## config.mk

```make
export PLATFORM = ihp-sg13g2
export DESIGN_NAME = alu_arbiter
export DESIGN_NICKNAME = d
export VERILOG_FILES = /design/src/rtl/alu_arb_pkg.sv /design/src/rtl/rr_grant.sv /design/src/rtl/alu_arbiter.sv
export SDC_FILE = /design/constraint.sdc
export NUM_CORES = 1
export LEC_CHECK = 0
export ABC_AREA = 1
export ABC_CLOCK_PERIOD_IN_PS = 3340
export BUFFER_PORTS_ARGS = -buffer_cell sg13g2_buf_2
export CORE_MARGIN = 20
export CORE_UTILIZATION = 40
export DETAILED_ROUTE_END_ITERATION = 10
export HOLD_SLACK_MARGIN = 0.06
export PLACE_DENSITY = 0.63
export SLEW_MARGIN = 15
export SYNTH_ARGS = -nofsm -noshare
export SYNTH_HDL_FRONTEND = slang
export SYNTH_SLANG_ARGS = --single-unit
```

## constraint.sdc

```tcl
create_clock -name clk -period 3.34 [get_ports clk]
set_input_delay 0.334 -clock clk [delete_from_list [all_inputs] [get_ports clk]]
set_output_delay 0.334 -clock clk [all_outputs]
set_load 0.01 [all_outputs]
```

## src/rtl/alu_arb_pkg.sv

```systemverilog
// Shared types for the ALU arbiter: per-requester slot states and the
// depth of the shared ALU pipeline that the completion tags are aligned to.
package alu_arb_pkg;

  typedef enum logic [1:0] {
    SLOT_IDLE     = 2'd0,
    SLOT_INFLIGHT = 2'd1,
    SLOT_HOLD     = 2'd2
  } slot_state_t;

  // Register stages inside the shared alu between valid_in and valid_out.
  // The tag pipeline (tag_s1 -> tag_s2) holds one extra stage to cover the
  // arbiter's own issue register in front of the ALU.
  localparam int ALU_LATENCY = 1;

endpackage

```

## src/rtl/rr_grant.sv

```systemverilog
// Combinational round-robin grant: picks the first eligible requester
// scanning from ptr upward with wrap at NREQ (NREQ need not be a power of 2).
module rr_grant #(
  parameter int NREQ = 4,
  parameter int IDW  = (NREQ > 1) ? $clog2(NREQ) : 1
) (
  input  logic [NREQ-1:0] eligible,
  input  logic [IDW-1:0]  ptr,
  output logic [NREQ-1:0] grant,
  output logic [IDW-1:0]  grant_idx,
  output logic            grant_any
);

  logic [IDW-1:0]  cand_idx [NREQ];
  logic [NREQ-1:0] cand_ok;

  genvar gi;

  // Candidate at scan offset gi is (ptr + gi) mod NREQ. One extra bit of
  // headroom keeps ptr + gi from overflowing before the wrap subtraction.
  for (gi = 0; gi < NREQ; gi++) begin : g_cand
    logic [IDW:0] sum;
    assign sum          = {1'b0, ptr} + (IDW+1)'(gi);
    assign cand_idx[gi] = (sum >= (IDW+1)'(NREQ)) ? IDW'(sum - (IDW+1)'(NREQ))
                                                  : IDW'(sum);
    assign cand_ok[gi]  = eligible[cand_idx[gi]];
  end

  // Priority pick: the lowest scan offset with an eligible requester wins.
  always_comb begin
    grant_any = 1'b0;
    grant_idx = '0;
    for (int k = 0; k < NREQ; k++) begin
      if (!grant_any && cand_ok[k]) begin
        grant_any = 1'b1;
        grant_idx = cand_idx[k];
      end
    end
  end

  for (gi = 0; gi < NREQ; gi++) begin : g_onehot
    assign grant[gi] = grant_any && (grant_idx == IDW'(gi));
  end

endmodule

```

## src/rtl/alu_arbiter.sv

```systemverilog
// Shares one registered ALU between NREQ requesters. Accepts at most one
// request per cycle (round-robin), tags each issue with its owner, and
// parks each result in the owner's slot until the owner takes it.
module alu_arbiter
  import alu_arb_pkg::*;
#(
  parameter int WIDTH = 4,
  parameter int NREQ  = 4
) (
  input  logic                  clk,
  input  logic                  reset,
  input  logic [NREQ-1:0]       req_valid,
  output logic [NREQ-1:0]       req_ready,
  input  logic [NREQ*WIDTH-1:0] req_a,
  input  logic [NREQ*WIDTH-1:0] req_b,
  input  logic [NREQ-1:0]       req_op,
  output logic [NREQ-1:0]       resp_valid,
  input  logic [NREQ-1:0]       resp_ready,
  output logic [NREQ*WIDTH-1:0] resp_result,
  output logic [WIDTH-1:0]      alu_a,
  output logic [WIDTH-1:0]      alu_b,
  output logic                  alu_op,
  output logic                  alu_valid,
  input  logic [WIDTH-1:0]      alu_result,
  input  logic                  alu_done,
  output logic                  busy
);

  localparam int IDW = (NREQ > 1) ? $clog2(NREQ) : 1;

  logic [NREQ-1:0]  eligible;
  logic [NREQ-1:0]  grant;
  logic [NREQ-1:0]  slot_busy;
  logic [IDW-1:0]   grant_idx;
  logic             grant_any;
  logic             done_hit;

  logic [IDW-1:0]   ptr_reg;
  logic [IDW-1:0]   tag_s1_reg;
  logic [IDW-1:0]   tag_s2_reg;
  logic             tag_v1_reg;
  logic             tag_v2_reg;
  logic [WIDTH-1:0] alu_a_reg;
  logic [WIDTH-1:0] alu_b_reg;
  logic             alu_op_reg;
  logic             alu_valid_reg;

  logic [WIDTH-1:0] a_arr [NREQ];
  logic [WIDTH-1:0] b_arr [NREQ];

  genvar gi;

  rr_grant #(
    .NREQ (NREQ),
    .IDW  (IDW)
  ) u_rr_grant (
    .eligible  (eligible),
    .ptr       (ptr_reg),
    .grant     (grant),
    .grant_idx (grant_idx),
    .grant_any (grant_any)
  );

  // A completion only counts when a tag is actually travelling with it;
  // stray alu_done pulses with no tag are dropped.
  assign done_hit = alu_done && tag_v2_reg;

  for (gi = 0; gi < NREQ; gi++) begin : g_slot
    slot_state_t      slot_reg;
    logic [WIDTH-1:0] result_reg;

    assign a_arr[gi] = req_a[gi*WIDTH +: WIDTH];
    assign b_arr[gi] = req_b[gi*WIDTH +: WIDTH];

    // Reset is held out of eligibility so no handshake is ever shown while
    // the block is being cleared.
    assign eligible[gi]  = req_valid[gi] && (slot_reg == SLOT_IDLE) && !reset;
    assign slot_busy[gi] = (slot_reg != SLOT_IDLE);
    assign resp_valid[gi] = (slot_reg == SLOT_HOLD);
    assign resp_result[gi*WIDTH +: WIDTH] = result_reg;

    // Slot lifecycle: claimed on grant, filled by its own tagged completion,
    // released by the response handshake.
    always_ff @(posedge clk) begin
      if (reset) begin
        slot_reg   <= SLOT_IDLE;
        result_reg <= '0;
      end else begin
        case (slot_reg)
          SLOT_IDLE: begin
            if (grant[gi]) slot_reg <= SLOT_INFLIGHT;
          end
          SLOT_INFLIGHT: begin
            if (done_hit && (tag_s2_reg == IDW'(gi))) begin
              slot_reg   <= SLOT_HOLD;
              result_reg <= alu_result;
            end
          end
          SLOT_HOLD: begin
            if (resp_ready[gi]) slot_reg <= SLOT_IDLE;
          end
          default: slot_reg <= SLOT_IDLE;
        endcase
      end
    end
  end

  // Issue stage, owner-tag pipeline and round-robin pointer. Operands hold
  // their last value when nothing is issued; only the strobe drops.
  always_ff @(posedge clk) begin
    if (reset) begin
      ptr_reg       <= '0;
      alu_a_reg     <= '0;
      alu_b_reg     <= '0;
      alu_op_reg    <= 1'b0;
      alu_valid_reg <= 1'b0;
      tag_s1_reg    <= '0;
      tag_v1_reg    <= 1'b0;
      tag_s2_reg    <= '0;
      tag_v2_reg    <= 1'b0;
    end else begin
      alu_valid_reg <= grant_any;
      tag_v1_reg    <= grant_any;
      if (grant_any) begin
        alu_a_reg  <= a_arr[grant_idx];
        alu_b_reg  <= b_arr[grant_idx];
        alu_op_reg <= req_op[grant_idx];
        tag_s1_reg <= grant_idx;
        ptr_reg    <= (grant_idx == IDW'(NREQ - 1)) ? '0 : grant_idx + IDW'(1);
      end
      tag_s2_reg <= tag_s1_reg;
      tag_v2_reg <= tag_v1_reg;
    end
  end

  assign req_ready = grant;
  assign alu_a     = alu_a_reg;
  assign alu_b     = alu_b_reg;
  assign alu_op    = alu_op_reg;
  assign alu_valid = alu_valid_reg;
  assign busy      = (|slot_busy) || alu_valid_reg;

endmodule

```

Yosys cells after proc, flatten, opt, wreduce, memory -nomap -nowiden
Cells that the tools add are included.
{ "classes": {"addsub": 8, "multipliers": 0, "div": 0, "order_cmp": 10, "n_eq_ne": 26, "shift": 0, "mux": 45, "bitwise": 1, "n_reduce_logical": 44} }
{ "ops": {"columns": ["op", "count"], "rows": [
  ["2-to-1 mux 2 bit", 21],
  ["one-hot mux 2 bit (3 select lines)", 4],
  ["logical AND 1 bit", 20],
  ["binary-select mux 4 bit (select 2 bit)", 2],
  ["equality test 2 bit (second input constant)", 8],
  ["2-to-1 mux 4 bit", 4],
  ["!= test 2 bit (second input constant)", 8],
  ["< comparator 2 x 3 -> 1 bit (second input constant)", 5],
  ["equality test 2 x 1 -> 1 bit (second input constant)", 6],
  [">= comparator 3 bit (second input constant)", 4],
  ["zero test 2 bit", 6],
  ["AND reduction 3 bit", 4],
  ["binary-select mux 1 bit (select 2 bit)", 5],
  ["2-to-1 mux 1 bit", 9],
  ["!= test 2 x 1 -> 1 bit (second input constant)", 4],
  ["AND reduction 2 bit", 4],
  ["nonzero test 2 bit", 4],
  ["subtractor 2 x 1 -> 2 bit (second input constant)", 4],
  ["adder 2 x 2 -> 3 bit (second input constant)", 2],
  ["zero test 1 bit", 4],
  ["OR reduction 4 bit", 1],
  ["adder 2 x 1 -> 3 bit (second input constant)", 1],
  [">= comparator 2 x 3 -> 1 bit (second input constant)", 1],
  ["inverter 2 -> 3 bit", 1],
  ["other kinds (2)", 2]
]} }
{ "word_totals": {"register_bits": 41, "latchBits": 0, "mem_bits_rw": 0, "romBits": 0, "input_bits": 51, "out_inout_bits": 35, "elab_cells": 150, "memories": 0} }

Depth between registers and ports, before layout
Gate-level depths: netlist of run 1.
{ "logic_depth": {"ltp_word": 19, "ltp_mapped": 16, "ltp_nobuf": 15} }

Modules after synthesis
A second synthesis of run 1 with hierarchy kept.
{ "unflattened": {"cells_unflattened": 352, "hier_area_um2": 4670.2} }
{ "by_module_without_submodules": {"columns": ["mod", "instances", "cells_per_inst", "area_per_inst_um2", "seq_area_each_um2"], "rows": [
  ["alu_arbiter", 1, 296, 4160.4, 2008.5],
  ["rr_grant", 1, 56, 509.8, 0.0]
]} }

Least setup slack after synthesis of run 1
Ideal clock, no wire load.
{ "synth_timing": {"path_type": "input -> output", "from": "in reset", "to": "out req_ready[0]", "t_arrival_ns": 1.204, "required_time_ns": 3.006, "setup_slack_ns": 1.802, "stages": 11, "path_buffers": 2, "cell_sequence": "buf_8 nor2_2 nand3_1 nand3_1 nand2_2 nand2_1 nand3_1 nand2_2 buf_8 nand2_1 nor2_1"} }
{ "synth_between": {"elab_chain_cells": 16, "elab_cells_between_ends": 29, "classes_between": "mux (16); reduce/logical (13)"} }
{ "synth_rtl": {"columns": ["element", "line_no", "rtl"], "rows": [
  ["start: declaration", "alu_arbiter.sv:11", "input logic reset,"],
  ["zero test 1 bit (*)", "alu_arbiter.sv:77", "assign eligible[gi] = req_valid[gi] && (slot_reg == SLOT_IDLE) && !reset;"],
  ["logical AND 1 bit", "alu_arbiter.sv:77", null],
  ["binary-select mux 1 bit (select 2 bit)", "rr_grant.sv:26", "assign cand_ok[gi] = eligible[cand_idx[gi]];"],
  ["2-to-1 mux 1 bit (implied by the code)", "rr_grant.sv:26", null],
  ["2-to-1 mux 1 bit", "rr_grant.sv:34", "if (!grant_any && cand_ok[k]) begin"],
  ["zero test 1 bit", "rr_grant.sv:34", null],
  ["logical AND 1 bit", "rr_grant.sv:34", null],
  ["2-to-1 mux 1 bit", "rr_grant.sv:34", null],
  ["zero test 1 bit", "rr_grant.sv:34", null],
  ["logical AND 1 bit", "rr_grant.sv:34", null],
  ["2-to-1 mux 1 bit", "rr_grant.sv:34", null],
  ["zero test 1 bit", "rr_grant.sv:34", null],
  ["logical AND 1 bit", "rr_grant.sv:34", null],
  ["2-to-1 mux 2 bit", "rr_grant.sv:34", null],
  ["zero test 2 bit", "rr_grant.sv:42", "assign grant[gi] = grant_any && (grant_idx == IDW'(gi));"],
  ["logical AND 1 bit (*)", "rr_grant.sv:42", null],
  ["end: declaration", "alu_arbiter.sv:13", "output logic [NREQ-1:0] req_ready,"]
]} }
Mark *: on every way between the ends. The rest lies on a longest branch, timed or not. The select of a mux whose other input is x is not followed.

Worst setup path after layout of run 1
{ "layout_timing": {"from": "reg ptr_reg[0]", "to": "out req_ready[1]"} }
{ "layout_between": {"elab_chain_cells": 16, "elab_cells_between_ends": 39, "classes_between": "add/sub (7); order compare (4); eq/ne (1); mux (20); reduce/logical (7)"} }
{ "layout_rtl": {"columns": ["element", "line_no", "rtl"], "rows": [
  ["start: declaration", "alu_arbiter.sv:38", "logic [IDW-1:0] ptr_reg;"],
  ["start signal: assignment", "alu_arbiter.sv:129", "ptr_reg <= (grant_idx == IDW'(NREQ - 1)) ? '0 : grant_idx + IDW'(1);"],
  ["parallel branches: the longest is 15 deep, another holds adder 2 x 1 -> 3 bit", null, null],
  ["logical AND 1 bit (*)", "rr_grant.sv:42", null]
]} }
Mark *: on every way between the ends. The select of a mux whose other input is x is not followed.

==> flow_results.org, run 1 <==
** Status
- The run finished with clean final reports.

** Critical path
- STA puts the critical path data required time at roughly 3.0 ns.
- Type of origin of the critical path :: flip-flop
- Arrival time reported for the critical path endpoint :: 1.88 ns
- Setup crit start :: ptr_reg[0]
- Startpoint of the worst register-to-register path :: ptr_reg[0]
- Number of cells on the worst reg-to-reg path :: 15
- The worst setup path is captured at an output pin.
- By startpoint and endpoint, the worst setup path is classified as flip-flop to output pin.
- List of cells traversed by the critical path :: buf_1 > xnor2_1 > nand3_1 > nand2_2 > nand2_1 > nand3_1 > nand2_2 > buf_1 > buf_1 > nor2_2 > buf_1 > buf_2
- Worst stage delay on the critical path :: 0.25 ns
- Top fanout value on the critical path :: 8
- Crit path max-delay cell type :: dfrbpq_1
- Crit-path most repeated cell :: buf_1

** Clocking
- Clk Tree Root Cell :: buf_4
- TritonCTS built the clock tree.
- Counting along the longest clock path gives a buffer depth of 2.
- For the worst-skew pair, the clock arrives at the later sink with an insertion delay of ~0.23 ns.
- After clock tree synthesis, the setup repair step added 0 buffers.
- Clock Pin Slew Worst Setup and Hold Paths :: ~0.05 ns
- Hold repair after CTS inserted 0 buffers.
- Post-CTS repair changed the size of 0 cells.
- CTS buffer count :: 9
- The tree built by TritonCTS fans out to 41 sinks.
- The H-tree was split into 3 levels.

** Routing
- After detailed routing, the Metal3 layer carries 4777 um of wire.
- The detail route stage leaves a number of antenna-violating nets equal to 0.
- In the final routing, the length of wire on Metal2 measures about 4700 um.
- The detailed router finished its first iteration with a little over 70 violations.
- For this block, the routed nets add up to around 9500 um of wire.
- Routed signal wires occupy layers up through Metal4.
- Avg Vias per Cell :: about 5.0
- Number of search-and-repair iterations in the first detailed-routing pass :: 4
- In the routed design, unresolved DRC markers number 0.
- The routed layout has ~2300 vias.
- Detailed-route wire length per cell :: about 21 um
- Detailed routing placed a total of between 80 and 90 um of wire on Metal4.

** STA
- Pins over their fanout limit :: 0
- Number of hold-slack violations in the final timing report :: 0
- Worst setup skew after layout :: approximately 0.0057 ns
- Relative max-transition margin :: between 80 and 90%
- Period minus WS final :: roughly 2.2 ns
- Summed over all failing endpoints, the final setup total negative slack is 0 ns.
- Final number of setup-violating endpoints :: 0
- After layout, the worst path uses about two thirds of the clock period.
- The number of pins exceeding their max-slew limit in the final report was 0.
- Highest achievable clock rate :: about 0.45 GHz
- RSZ-0062 raised after global routing :: false
- Final Worst Setup Slack :: 1.127 ns
- For the pin with the worst max-slew slack, the measured transition is about 0.27 ns.

** Global routing
- Global routing finished with a remaining overflow of 0.
- Entering global routing, the biggest net connects 9 pins.
- Global routing used about 6.4% of the available tracks.
- The initial antenna violation count came to 0.
- First-pass GRT wire length :: between 15000 and 20000 um
- Number of global-route vias before repair :: between 2000 and 2500

** Floorplan
- In this run the vertical extent of the chip is approximately 140 um.
- Tap cell count :: 0
- In this run the core area contains 26 standard-cell rows.
- Total Die Area :: just over 0.02 mm2
- # IOs :: 86
- Measured along the x axis, the die boundary spans about 140 um.
- The total area inside the core boundary comes to about 0.010 mm2.
- Initial core utilization :: 42.59%

** Hold path
- WHS Path Cells :: 1
- Worst Hold Launch :: tag_s1_reg[1]
- The worst hold path belongs to the class flip-flop to flip-flop.

** Synth
- Cell Area, Synth :: ~0.0043 mm2
- Post-synthesis xor/xnor area fraction :: less than 1%
- Syn avg cell area :: about 14 um2
- Mux cell area share after synthesis :: 0%
- Summing the areas of all compound-gate instances in the mapped netlist gives roughly an eighth of the synthesized area.
- Number of instances in the synthesized netlist :: 314
- For this run, the number of Yosys warnings is 1.
- Main combinational cell family by area after synthesis :: simple AND/OR/NAND/NOR gates
- After synthesis, the netlist uses 26 different library cells.
- Synthesis inferred 41 register bits.
- Post-synthesis simple-gate area fraction :: 31.61%
- Sequential fraction of the synthesis area :: around 46%

** Layout
- Share of the core filled with cells in the final layout :: 54.02%
- In the layout the commonest cells are buf_2, nand2_1, inv_1.
- Flip-flop count of the largest register after layout :: 16
- In the final design database the tool counted 502 nets.
- Layout area overhead :: 26.84%
- 0 antenna diodes ended up in the layout.
- Excluding fillers, the count of instances in the completed layout stands at about 460.
- Leading cell type in the layout, fill and taps excluded :: buf_2
- Cells with a size suffix above 1 make up about 25% of the layout.

** Placement
- Number of port buffers :: 85
- Final weighted congestion in routability-driven placement :: a little under 0.6
- Before CTS, the worst setup slack after placement is between 1 and 1.5 ns.
- DPL Wire Length :: just under 8000 um
- DP Cell Count :: 440

** Power
- The analysis attributes to cell leakage a power of 0.3129 uW.
- Pwr Density :: ~330 mW/mm2
- Worst ir drop on vdd :: between 3000 and 4000 uV

** Run
- Total of max-cap violations :: 0
## cell families (layout without fill, tap and decap cells)
| group | Yosys count | count (layout) |
|---|---|---|
| simple gates | 159 | 159 |
| compound gates | 56 | 56 |
| buf+inv | 56 | 158 |
| flops | 41 | 41 |
| other cells | 1 | 41 |
| xor+xnor | 1 | 1 |
## metal layers
layer / up-vias / track usage (%)
Metal1: 1287 / -
Metal2: 986 / 14.47
Metal3: 14 / 11.49
Metal4: 0 / 0
Metal5: - / 0
## cell type report
class,instances,area [um2]
fill,621,4685
inverter,40,228.6
sequential,41,2009
clock inverter,7,38.10
tie,41,297.6
clock buffer,9,130.6
timing repair buffer,102,894.5
multi-input combinational,216,1907
## where the power goes
group	internal [uW]	total, uW	switching [uW]
logic	285	730	445
registers	801	841	39.5
clock network	105	222	116
## path summary, 6_finish.rpt
kind	to	slack [ns]
max	req_ready[1]	1.13
min	tag_s2_reg[1]	0.28
max reg2reg	alu_a[0]	1.43
min reg2reg	tag_s2_reg[1]	0.28
## through the flow
step	hold slack, ns	cell area (um2)	power, uW
floorplan	0.2545	4630	1408
global placement	0.2641	5336	1581
detailed placement	0.2660	5336	1585
CTS	0.2793	5505	1810
global route	0.2907	5505	1930
finish	0.2783	5505	1793
## Yosys cell counts
library cell   n  area (um2)
and3_1         1       12.70
nand2_1       50       362.9
a22oi_1        1       10.85
a221oi_1       1       14.52
nor2b_2        3       38.10
buf_8          3       70.76
buf_4          3       43.55
nand4_1        6       65.32
a21oi_2        1       14.52
nor2b_1       16       145.2
inv_4          2       21.77
inv_1         38       206.8
xnor2_1        1       14.52
tiehi          1       7.258
a21oi_1       30       272.2
nor3_1         5       45.36
o21ai_1       23       208.7
nand2_2        4       43.55
nor2_2        10       108.9
dfrbpq_1      41        2009
nand3b_1       1       12.70
nor2_1        19       137.9
buf_1          9       65.32
nand3_1       40       362.9
buf_2          1       9.072
nand2b_1       4       36.29
## critical path, delay by kind of cell (launching register included)
family	cells	cell delay (ns)
xor+xnor	1	0.18
simple gates	6	0.48
flops	1	0.25
buf+inv	5	0.73
Note: power is estimated with default switching activity, not from simulation.
==> run 2: changes to the inputs <==
- ABC_CLOCK_PERIOD_IN_PS: 3340 -> 2300
- clock period: 3.34 -> 2.3 ns (I/O delays scaled with it)
==> run 2 against run 1 <==
  * Worst setup slack got worse by 0.69 ns
  * Total power increased by 45%
  * Flip-flop and latch count unchanged
  * Global-route usage about the same
  * Utilization increased by 0.071 points
  * Combinational power increased by 45%
==> flow_results.org, run 2 (synthesized netlist as in run 1, its figures left out) <==
** Floorplan
- Total Die Area :: 0.02078 mm2 (unchanged)
- The die height is 144.2 um (unchanged).
- Die Wd :: 144.2 um (unchanged)
- The initial core utilization was 42.59% (unchanged).
- # IOs :: 86 (unchanged)
- The number of rows in the core area came to 26 (unchanged).
- The core outline area came to 0.01019 mm2 (unchanged).
- Tap cell count :: 0 (unchanged)

** Routing
- Total Routed Length :: 9520 um (-0.28%)
- The routed wire length per instance was 20.83 um (-0.50%).
- The DRC violation count after routing is 0 (unchanged).
- Final ANT Viol Nets :: 0 (unchanged)
- Initial DRC Count :: 110 (+53%)
- The via count is 2288 (+0.044%).
- The first-pass iteration count of the detailed router came to 4 (unchanged).
- The post-detailed-route via-to-cell ratio is 5.007 (-0.18%).

** Critical path
- Arrival time reported for the critical path endpoint :: 1.63 ns (-0.25 ns)
- The cell that appears most often on the critical path is nand2_1.
- The worst setup path is captured at an output pin.
- Count of buffering cells on the critical path with inverters included :: 3 (-2)
- Worst setup path class :: flip-flop to output pin
- Type of origin of the critical path :: flip-flop
- The largest stage delay on the critical path was 0.24 ns (about the same).
- The maximum fanout along the worst path is 7 (-1).
- The largest individual stage delay along the critical path comes from the cell dfrbpq_1.
- The signal on the critical path passes through buf_1 > nand3_1 > nand2_2 > nand2_1 > nand2_1 > nand2_1 > nand3_1 > nand2_2 > nor2_2 > buf_1 > buf_2.
- Register-to-register setup slack :: 0.61 ns (-0.82 ns)
- Cell family contributing the most delay on the critical path :: simple AND/OR/NAND/NOR gates
- The startpoint identified for the worst register-to-register timing path is ptr_reg[0].
- Required arrival time at the worst endpoint :: 2.07 ns (-0.94 ns)
- The depth of the most critical reg-to-reg path came to 14 (-1).
- In this run the critical register-to-register path is captured at alu_b[1].

** Layout
- Share of the core filled with cells in the final layout :: 54.10% (+0.071 points)
- Flip-flop count of the largest register after layout :: 16 (unchanged)
- Layout cell share with drive strength beyond 1 :: 24.95% (-0.055 points)
- Layout filler cell count :: 634 (+2.1%)
- Total number of nets in the final design :: 503 (+0.20%)
- Final antenna diode count :: 0 (unchanged)
- Layout area overhead :: 27.01%
- Leaving out fill and tap cells, the most frequent cells in the layout are buf_2, nand2_1, inv_1.
- Leading cell type in the layout, fill and taps excluded :: buf_2
- The total non-filler cell area in the finished layout was 0.005512 mm2 (+0.13%).

** STA
- Counting I/O delays and the setup requirement, the final critical path takes approximately 1.9 ns.
- The number of hold-slack violations in the final timing report came to 0 (unchanged).
- Highest achievable clock rate :: approximately 0.54 GHz
- The pin slew with the least headroom to its limit was 0.3137 ns (+0.04853 ns).
- Final clock period utilization by the worst path :: just over 80%
- Worst setup skew after layout :: 0.005238 ns (-0.0004535 ns)
- Pins over their fanout limit :: 0 (unchanged)
- Sum of negative setup slack :: 0 ns (unchanged)
- RSZ-0062 raised after global routing :: false
- Final number of setup-violating endpoints :: 0 (unchanged)
- Final hold slack :: 0.2087 ns (-0.06962 ns)
- Relative max-transition margin :: 87.49% (-1.9 points)
- The number of pins exceeding their max-slew limit in the final report came to 0 (unchanged).

** Power
- Leakage power figure :: 0.3075 uW (-1.7%)
- The total power after layout is 2600 uW (+45%).
- The peak supply drop came to 11820 uV (+210%).
- Pwr Density :: 471.8 mW/mm2 (+45%)

** Global routing
- Residual overflow from global routing :: 0 (unchanged)
- Number of global-route vias before repair :: 2462 (-0.081%)
- The initial antenna violation count is 0 (unchanged).
- First-pass GRT wire length :: 14980 um (-0.57%)
- The global-route total usage across every layer is 6.423% (+0.0095 points).
- The largest net degree at the start of global routing was 9 (unchanged).

** Placement
- DPL Wire Length :: 7927 um (-0.21%)
- The placer congestion estimate is 0.5885 (-0.78%).
- Number of port buffers :: 85 (unchanged)
- Placed instance area :: 0.005343 mm2 (+0.14%)

** Clocking
- Clock Pin Slew Worst Setup and Hold Paths :: 0.05 ns (about the same)
- CTS buffer count :: 9 (unchanged)
- The post-CTS setup buffer count is 0 (unchanged).
- The number of H-tree levels was 3 (unchanged).
- The count of cells resized by post-cts repair is 0 (unchanged).
- TritonCTS built the clock tree.
- The clock net sink count is 41 (unchanged).
- Clock insertion delay at the later pin of the skew report :: 0.23 ns (about the same)
- Clk Tree Root Cell :: buf_4
- Maximum clock insertion buffer count :: 2 (unchanged)
- The post-cts hold buffer count came to 0 (unchanged).

** Status
- Status :: finished, final reports clean

** Hold path
- The path with the worst hold slack has its endpoint at g_slot[0].slot_reg[1].
- Worst Hold Launch :: resp_ready[0]
- In this run the worst hold path is classified as primary input to flip-flop.
- WHS Path Cells :: 3 (+2)

** Run
- Total of max-cap violations :: 0 (unchanged)
run 2: routing by layer:
layer,wire [um],vias up,global-route usage [%]
Metal4,75,0,0
Metal1,-,1287,-
Metal5,0,-,0
Metal3,4725,16,11.22
Metal2,4719,985,14.86
run 2: how the worst max path moves through the flow:
stage,end,depth (start not counted),slack [ns],start
after global routing,req_ready[1],11,0.26,ptr_reg[0]
after detailed placement,alu_b[1],16,0.46,reset
after CTS,req_ready[1],11,0.43,ptr_reg[0]
after global placement,alu_b[1],16,0.50,reset
final,req_ready[1],11,0.44,ptr_reg[0]
after floorplan,alu_b[0],14,0.94,reset
run 2: metrics by stage:
step | instances | setup slack, ns
after CTS | 457 | 0.4346
after detailed placement | 441 | 0.4643
final | 457 | 0.4377
after floorplan | 354 | 0.9353
after global placement | 441 | 0.4969
after global routing | 457 | 0.2579
run 2: worst reg2reg max path, stage by stage (launching register included):
cell and delay, ns:
dfrbpq_1 0.24, buf_1 0.16, nand3_1 0.14, nand2_2 0.09, nand2_1 0.07, nand2_1 0.04, nand2_1 0.05, nand3_1 0.06
nand2_2 0.11, buf_1 0.16, buf_1 0.16, nand3_1 0.06, nand2_1 0.05, nor3_1 0.13, nor2_2 0.05
run 2: power by group:
part	total, uW	switching [uW]	internal [uW]
registers	1220	54.0	1160
logic	1060	649	410
clock network	324	170	153
total	2600	874	1730
run 2: layout make-up:
cell class / instances / area, um2 / area share (%)
sequential: 41 / 2009 / 36.44
clock buffer: 9 / 130.6 / 2.370
inverter: 40 / 228.6 / 4.147
multi-input combinational: 216 / 1907 / 34.60
clock inverter: 7 / 38.10 / 0.6912
tie: 41 / 297.6 / 5.398
timing repair buffer: 103 / 901.8 / 16.36
